$ cat config.mk
export PLATFORM = asap7
export DESIGN_NAME = pc_fetch_ctrl
export DESIGN_NICKNAME = d
export VERILOG_FILES = /design/src/rtl/pc_ctrl_pkg.sv /design/src/rtl/pc_flush_counter.sv /design/src/rtl/pc_fetch_ctrl.sv
export SDC_FILE = /design/constraint.sdc
export NUM_CORES = 1
export LEC_CHECK = 0
export BUFFER_PORTS_ARGS = -buffer_cell BUFx2_ASAP7_75t_R
export CAP_MARGIN = 25
export CORE_MARGIN = 2.5
export CORE_UTILIZATION = 56
export CORNER = TC
export DETAILED_ROUTE_END_ITERATION = 12
export GPL_TIMING_DRIVEN = 0
export PLACE_DENSITY = 0.87
export SYNTH_ARGS = -nofsm -noshare
export SYNTH_HDL_FRONTEND = slang
export SYNTH_SLANG_ARGS = --single-unit
$ cat constraint.sdc
# times in ps, capacitances in fF
create_clock -name clk -period 470 [get_ports clk]
set_input_delay 47 -clock clk [delete_from_list [all_inputs] [get_ports clk]]
set_output_delay 47 -clock clk [all_outputs]
set_load 5 [all_outputs]
$ cat src/rtl/pc_ctrl_pkg.sv
// pc_ctrl_pkg: shared definitions for the PC fetch controller.
//   - NextInstrSel encodings produced by the PC decoder.
//   - Fetch FSM state type.
//   - Width of the flush down-counter. Its maximum count is 7.
//   - Helper that classifies a selector value as a taken-redirect kind.
package pc_ctrl_pkg;

  localparam logic [1:0] SEL_SEQ = 2'b00;
  localparam logic [1:0] SEL_BR  = 2'b01;
  localparam logic [1:0] SEL_JMP = 2'b10;
  localparam logic [1:0] SEL_RSV = 2'b11;

  localparam int FLUSH_CNT_W = 3;

  typedef enum logic [1:0] {
    IDLE  = 2'd0,
    RUN   = 2'd1,
    FLUSH = 2'd2
  } state_t;

  // Only branch and jump redirect. The reserved code falls back to sequential.
  function automatic logic is_redirect(input logic [1:0] sel);
    return (sel == SEL_BR) || (sel == SEL_JMP);
  endfunction

endpackage

$ cat src/rtl/pc_flush_counter.sv
// pc_flush_counter: loadable down-counter with a zero flag. It sets how long
// the squash window lasts after a redirect.
// Ports:
//   clk, rst_n  - clock, synchronous active-low reset
//   i_load      - load i_load_val. Load takes priority over decrement.
//   i_load_val  - value to load
//   i_dec       - decrement by one. The count stops at zero.
//   o_cnt       - current count (registered)
//   o_zero      - count equals zero
module pc_flush_counter
  import pc_ctrl_pkg::*;
#(
  parameter int W = FLUSH_CNT_W
) (
  input  logic         clk,
  input  logic         rst_n,
  input  logic         i_load,
  input  logic [W-1:0] i_load_val,
  input  logic         i_dec,
  output logic [W-1:0] o_cnt,
  output logic         o_zero
);

  logic [W-1:0] r_cnt;

  // NOTE: sequential state uses non-blocking assignments. Every register then
  // samples pre-edge values, regardless of the order of the statements.
  always_ff @(posedge clk) begin
    if (!rst_n) begin
      r_cnt <= '0;
    end else if (i_load) begin
      r_cnt <= i_load_val;
    end else if (i_dec && (r_cnt != '0)) begin
      r_cnt <= r_cnt - W'(1);
    end
  end

  assign o_cnt  = r_cnt;
  assign o_zero = (r_cnt == '0);

endmodule

$ cat src/rtl/pc_fetch_ctrl.sv
// pc_fetch_ctrl: owns the program counter. It consumes NextInstrSel from the
// PC decoder and runs an IDLE/RUN/FLUSH sequence. After a taken branch or
// jump, that sequence squashes the wrong-path instructions in the front end.
// Ports:
//   clk, rst_n   - clock, synchronous active-low reset
//   NextInstrSel - 00 seq, 01 branch, 10 jump, 11 reserved (treated as seq)
//   sel_valid    - selector and targets are meaningful this cycle
//   branch_tgt   - branch target address
//   jmp_tgt      - jump target address
//   stall        - hold the PC
//   pc           - fetch address (registered)
//   fetch_valid  - instruction at pc is architecturally valid (registered)
//   flush        - squash front-end pipeline registers (registered)
//   redirect_cnt - saturating count of taken redirects. This port exists
//                  only when PC_REDIRECT_STATS_EN is defined.
// Optional feature macro: PC_REDIRECT_STATS_EN
module pc_fetch_ctrl
  import pc_ctrl_pkg::*;
#(
  parameter int              ADDR_W    = 32,
  parameter int              PC_INC    = 4,
  parameter logic [ADDR_W-1:0] RESET_PC = '0,
  parameter int              FLUSH_CYC = 2
) (
  input  logic              clk,
  input  logic              rst_n,
  input  logic [1:0]        NextInstrSel,
  input  logic              sel_valid,
  input  logic [ADDR_W-1:0] branch_tgt,
  input  logic [ADDR_W-1:0] jmp_tgt,
  input  logic              stall,
  output logic [ADDR_W-1:0] pc,
  output logic              fetch_valid,
`ifdef PC_REDIRECT_STATS_EN
  output logic              flush,
  output logic [15:0]       redirect_cnt
`else
  output logic              flush
`endif
);

  state_t                   r_state;
  logic [ADDR_W-1:0]        r_pc;
  logic                     r_fetch_valid;
  logic                     r_flush;

  logic                     w_take;
  logic [ADDR_W-1:0]        w_tgt;
  logic [ADDR_W-1:0]        w_pc_inc;
  logic [FLUSH_CNT_W-1:0]   w_cnt;
  logic                     w_cnt_zero;
  logic                     w_flush_last;

  // Only RUN takes redirects. A stall blocks them, and the decoder holds
  // sel_valid until the stall drops.
  assign w_take   = (r_state == RUN) && sel_valid && !stall && is_redirect(NextInstrSel);
  assign w_tgt    = (NextInstrSel == SEL_JMP) ? jmp_tgt : branch_tgt;
  // Truncation to ADDR_W gives the modulo 2^ADDR_W wrap-around.
  assign w_pc_inc = r_pc + ADDR_W'(PC_INC);

  pc_flush_counter #(.W(FLUSH_CNT_W)) u_flush_cnt (
    .clk        (clk),
    .rst_n      (rst_n),
    .i_load     (w_take),
    .i_load_val (FLUSH_CNT_W'(FLUSH_CYC)),
    .i_dec      (r_state == FLUSH),
    .o_cnt      (w_cnt),
    .o_zero     (w_cnt_zero)
  );

  // Leave FLUSH on the cycle the counter shows 1. The zero term is a guard
  // that keeps the FSM from locking up in FLUSH.
  assign w_flush_last = (w_cnt == FLUSH_CNT_W'(1)) || w_cnt_zero;

  always_ff @(posedge clk) begin
    if (!rst_n) begin
      r_state       <= IDLE;
      r_pc          <= RESET_PC;
      r_fetch_valid <= 1'b0;
      r_flush       <= 1'b0;
    end else begin
      case (r_state)
        IDLE: begin
          r_state       <= RUN;
          r_pc          <= RESET_PC;
          r_fetch_valid <= 1'b1;
          r_flush       <= 1'b0;
        end
        RUN: begin
          if (w_take) begin
            r_state       <= FLUSH;
            r_pc          <= w_tgt;
            r_fetch_valid <= 1'b0;
            r_flush       <= 1'b1;
          end else if (!stall) begin
            r_pc <= w_pc_inc;
          end
        end
        FLUSH: begin
          // The PC walks forward from the target, so the target instruction
          // is fetched during the squash window. The window length ignores
          // stall.
          if (!stall) begin
            r_pc <= w_pc_inc;
          end
          if (w_flush_last) begin
            r_state       <= RUN;
            r_fetch_valid <= 1'b1;
            r_flush       <= 1'b0;
          end
        end
        default: begin
          r_state       <= IDLE;
          r_fetch_valid <= 1'b0;
          r_flush       <= 1'b0;
        end
      endcase
    end
  end

  assign pc          = r_pc;
  assign fetch_valid = r_fetch_valid;
  assign flush       = r_flush;

`ifdef PC_REDIRECT_STATS_EN
  logic [15:0] r_redirect_cnt;

  always_ff @(posedge clk) begin
    if (!rst_n) begin
      r_redirect_cnt <= '0;
    end else if (w_take && (r_redirect_cnt != 16'hFFFF)) begin
      r_redirect_cnt <= r_redirect_cnt + 16'd1;
    end
  end

  assign redirect_cnt = r_redirect_cnt;
`endif

endmodule

# Word-level counts from Yosys, hierarchy flattened
# Index checks and enable logic that the tools add are counted.
# totals
register_bits,39
in_bits,70
# classes
n_addsub,2
n_eq_ne,7
mux,15
bitwise,1
n_reduce_logical,14
# ops
op,n
two-way mux 32 bit,3
case mux 32 bit (3 select lines),1
adder 32 x 3 -> 32 bit (second input constant),1
two-way mux 2 bit,4
case mux 2 bit (3 select lines),1
nonzero test 3 bit,2
== test 2 x 1 -> 1 bit (second input constant),2
== test 2 bit (second input constant),2
logical AND 1 bit,4
two-way mux 1 bit,4
== test 3 x 1 -> 1 bit (second input constant),1
logical NOT 3 bit,1
case mux 1 bit (3 select lines),1
subtractor 3 x 1 -> 3 bit (second input constant),1
logical NOT 2 bit,1
logical OR 1 bit,2
inequality test 2 x 1 -> 1 bit (second input constant),1
inequality test 2 bit (second input constant),1
case mux 1 bit (2 select lines),1
AND reduction 2 bit,1
nonzero test 2 bit,1
OR reduction 2 bit,1
logical NOT 1 bit,1
inverter 1 bit,1

# Depth between registers and ports, before layout
# depth
word_depth,6
ltp_mapped,9

# Cells and area by module
# Synthesis repeated with hierarchy kept, for this count alone.
# hier_totals
cells_unflattened,378
hier_area_um2,42.180
# modules_own_cells
module,instances,cells_per_inst,area_per_inst_um2
pc_fetch_ctrl,1,358,39.803
pc_flush_counter,1,20,2.377

# Least setup slack after synthesis
# No wires, ideal clock.
# synth_path
kind,register to register
startpoint,"register r_pc[3], in the netlist pc[3]"
endpoint,"register r_pc[21], in the netlist pc[21]"
setup_time_ps,6.8
arrival_ps,310.4
slack_ps,152.8
stages_incl_launch_ff,8
path_buffers,1
period_less_slack_ps,317.2
path_cell_list,DFFHQNx1 > OR5x1 > BUFx3 > OR4x1 > OR3x1 > OR3x1 > AO221x1 > OA211x2
# synth_via
elab_chain_len,4
# synth_rtl
element,line,rtl
"start, declared",pc_fetch_ctrl.sv:43,logic [ADDR_W-1:0] r_pc;
"start signal, assigned",pc_fetch_ctrl.sv:92,r_pc <= w_tgt;
"start signal, assigned",pc_fetch_ctrl.sv:96,r_pc <= w_pc_inc;
"start signal, assigned",pc_fetch_ctrl.sv:104,r_pc <= w_pc_inc;
adder 32 x 3 -> 32 bit (*),pc_fetch_ctrl.sv:59,assign w_pc_inc = r_pc + ADDR_W'(PC_INC);
two-way mux 32 bit (*),"pc_fetch_ctrl.sv:95, pc_fetch_ctrl.sv:103",
two-way mux 32 bit,pc_fetch_ctrl.sv:90,if (w_take) begin
case mux 32 bit (3 select lines) (*),pc_fetch_ctrl.sv:82,case (r_state)
# Mark *: on every way between the ends. The rest lies on a longest branch, timed or not.
# A chain may end at the register's enable or synchronous reset.

# Worst setup path in the final report
# layout_path
startpoint,register r_state[1]
endpoint,"register r_pc[8], in the netlist pc[8]"
# layout_via
elab_chain_len,6
elab_cells_between_ends,9
# layout_rtl
element,line,rtl
"start, declared",pc_fetch_ctrl.sv:42,state_t r_state;
"start signal, assigned",pc_fetch_ctrl.sv:77,r_state <= IDLE;
"start signal, assigned",pc_fetch_ctrl.sv:84,r_state <= RUN;
"start signal, assigned",pc_fetch_ctrl.sv:91,r_state <= FLUSH;
== test 2 x 1 -> 1 bit,"pc_fetch_ctrl.sv:56, pc_fetch_ctrl.sv:82",
logical AND 1 bit (3 in series),pc_fetch_ctrl.sv:56,assign w_take = (r_state == RUN) && sel_valid && !stall && is_redirect(NextInstrSel);
two-way mux 32 bit,pc_fetch_ctrl.sv:90,
case mux 32 bit (3 select lines),pc_fetch_ctrl.sv:82,
# Parallel ways exist; a longest one is shown, timed or not.

==> results_dict.tcl <==
set metrics [dict create \
    outcome "completed" \
    cts_setup_buffers 0 \
    cts-root-buf "BUFx2" \
    max_freq_ghz 2.86 \
    crit_end "pc[8]" \
    synth.top_cells.by_area "DFFHQNx1 (27%), AO21x1 (13%), AND3x1 (7.0%)" \
    crit_start "r_state[1]" \
    ir_worst_vdd_uv 1210 \
    skew_ps 6.51 \
    rows 30 \
    critPathKind "reg2reg" \
    drive_above_1_share_pct 42.6 \
    path_max_fanout 10 \
    hold_class "in2reg" \
    via_per_inst 7.45 \
    crit_arrival_ps 397 \
    n_antenna_cell 0 \
    clkLatencyLatePin_ps 55 \
    dp_hpwl_mm 1.02 \
    io_pins 104 \
    final.min_clock_period_ps 350 \
    grt_overflow 0 \
    grt_pass1_vias 3813 \
    core_um2 68.2 \
    drt_pass1_iterations 4 \
    netlist_area_um2 40.2 \
    cts_resized 0 \
    die_h_um 13.5 \
    r2r_cells 9 \
    avgSynthCellArea_um2 0.110 \
    max_slew_margin_pct 76.6 \
    place_ws_ps 119 \
    worst_slack_ps 120 \
    rsz0062_at_grt "false" \
    dr_total_vias 3998 \
    htreeDepth 2 \
    timing.rr.end "pc[8]" \
    synth_nets 436 \
    io_buffers 103 \
    grt_use_total_pct 8.27 \
    cts-buffers-inserted 5 \
    die_w_um 13.5 \
    grt_start_max_net_pins 12 \
    tns_ps 0 \
    worstMarginPinSlew_ps 74.8 \
    drtIter0Drc 162 \
    routabilityCongestion 0.607 \
    cts.path.max_buffers 2 \
    cts_tree "done" \
    cp-end-kind "register" \
    max-cap-violations 0 \
    detail-route-antenna-nets 0 \
    setup_violations 0 \
    slew_viol_final 0 \
    r2r_slack_ps 120 \
    clkSinkCount 37 \
    power_density_mw_per_mm2 3990 \
    synth_top_cell_area_share_pct 26.8 \
    layout.nets 546 \
    grt_first_pass_wirelength_mm 1.91 \
    postCtsHoldBufs 0 \
    yosysSeqAreaShare_pct 26.8 \
    syn_to_final_growth_pct 24.6 \
    ys_warn_count 1 \
    async_reset_ff_share_pct 0 \
    drc_errors 0 \
    dieArea_um2 181 \
    finalHoldViolations 0 \
    finalCritPeriodShare_pct 74.4 \
    wirelength_mm 1.27 \
    synth.largest_area_cell "DFFHQNx1" \
    r2r_start "r_state[1]" \
    cp_data_required_time_ps 518 \
    synth_cell_types 26 \
    synthCells 366 \
    ys_dominant_reg_cell "DFFHQNx1" \
    post-synth-top-count-cell "AO21x1" \
    startpoint_type "register" \
    cts.clk_slew.worst_paths_ps 36 \
    p_leak_uw 0.0477 \
    synth-seq-cells 37 \
    initial_utilization_pct 58.9 \
    ys_top_cells_by_count "AO21x1 (58), INVx1 (47), DFFHQNx1 (37)" \
    wl_per_cell_um 2.37 \
]
==> final cells by class <==
type / instances / area [um^2]
buffer: 25 / 1.84
clock buffer: 7 / 0.554
clock inverter: 1 / 0.0729
fill: 393 / 18.2
inverter: 47 / 2.06
multi-input combinational: 257 / 25.5
sequential: 37 / 10.8
tap: 60 / 1.75
timing repair buffer: 103 / 7.51
==> report_power, final <==
| part | total (uW) | switching (uW) | internal [uW] |
|---|---|---|---|
| combinational | 53.1 | 26.4 | 26.7 |
| sequential | 96.5 | 1.92 | 94.6 |
| clock | 50.1 | 32.4 | 17.6 |
| total | 200 | 60.8 | 139 |
==> worst max-delay path, stage by stage, from the launching register on <==
cell and delay [ps]:
DFFHQNx1 76, INVx1 21, OR5x1 44, BUFx2 32, AO21x1 28, BUFx2 33
BUFx2 41, AO21x1 33, AOI22x1 16, AOI211x1 14
==> state kept, by name, indices dropped and copies added (netlist names) <==
| register | count |
|---|---|
| pc | 32 |
| u_flush_cnt.o_cnt | 3 |
| fetch_valid | 1 |
| r_state | 1 |
==> cell usage in the layout (no fill, tap or decap) <==
cell type	instances
AND2x2	23
AND3x1	32
AND4x1	1
AO21x1	58
AO221x1	3
AO22x1	4
AO32x1	18
AOI211x1	3
AOI21x1	5
AOI221x1	2
AOI22x1	1
BUFx2	133
BUFx3	1
BUFx4f	1
DFFHQNx1	37
INVx1	47
INVx3	1
NAND2x1	12
NOR2x1	10
OA211x2	10
OA21x2	22
OAI21x1	8
OR2x2	10
OR3x1	15
OR4x1	13
OR5x1	3
XNOR2x1	2
XNOR2x2	2
==> routing by layer <==
metal  track usage [%]  wire (um)  vias up
M7                   0          0        -
M6                   0          0        0
M5                4.28        111        2
M4                4.44        190       73
M3                16.5        577      332
M2                15.3        393     2067
M1                   -          -     1524
==> cell families after synthesis <==
logic type      count (synthesis)  synth area share (%)
compound gates                134                  35.2
simple gates                  119                  26.6
buf+inv                        72                  9.68
flops                          37                  26.8
xor+xnor                        4                  1.67
==> through the flow <==
stage               power, uW  area (um^2)  util, %  hold WS, ps  cells
floorplan                 136         40.2        -         56.5    366
global placement          153         49.5     72.5         59.2    529
detailed placement        153         49.5     72.5         60.3    529
CTS                       199         50.1     73.4         29.3    537
global route              205         50.1     73.4         27.7    537
finish                    200         50.1     73.4         30.3    537
==> worst min path at each step <==
| stage | from | to | slack, ps | cells after the start |
|---|---|---|---|---|
| final | rst_n | pc[18] | 30 | 3 |
| after CTS | rst_n | pc[18] | 29 | 3 |
| after detailed placement | pc[24] | pc[24] | 60 | 1 |
| after global placement | pc[24] | pc[24] | 59 | 1 |
| after global routing | rst_n | pc[18] | 28 | 3 |
| after floorplan | pc[24] | pc[24] | 56 | 1 |
Note: power is estimated with default switching activity, not from simulation.
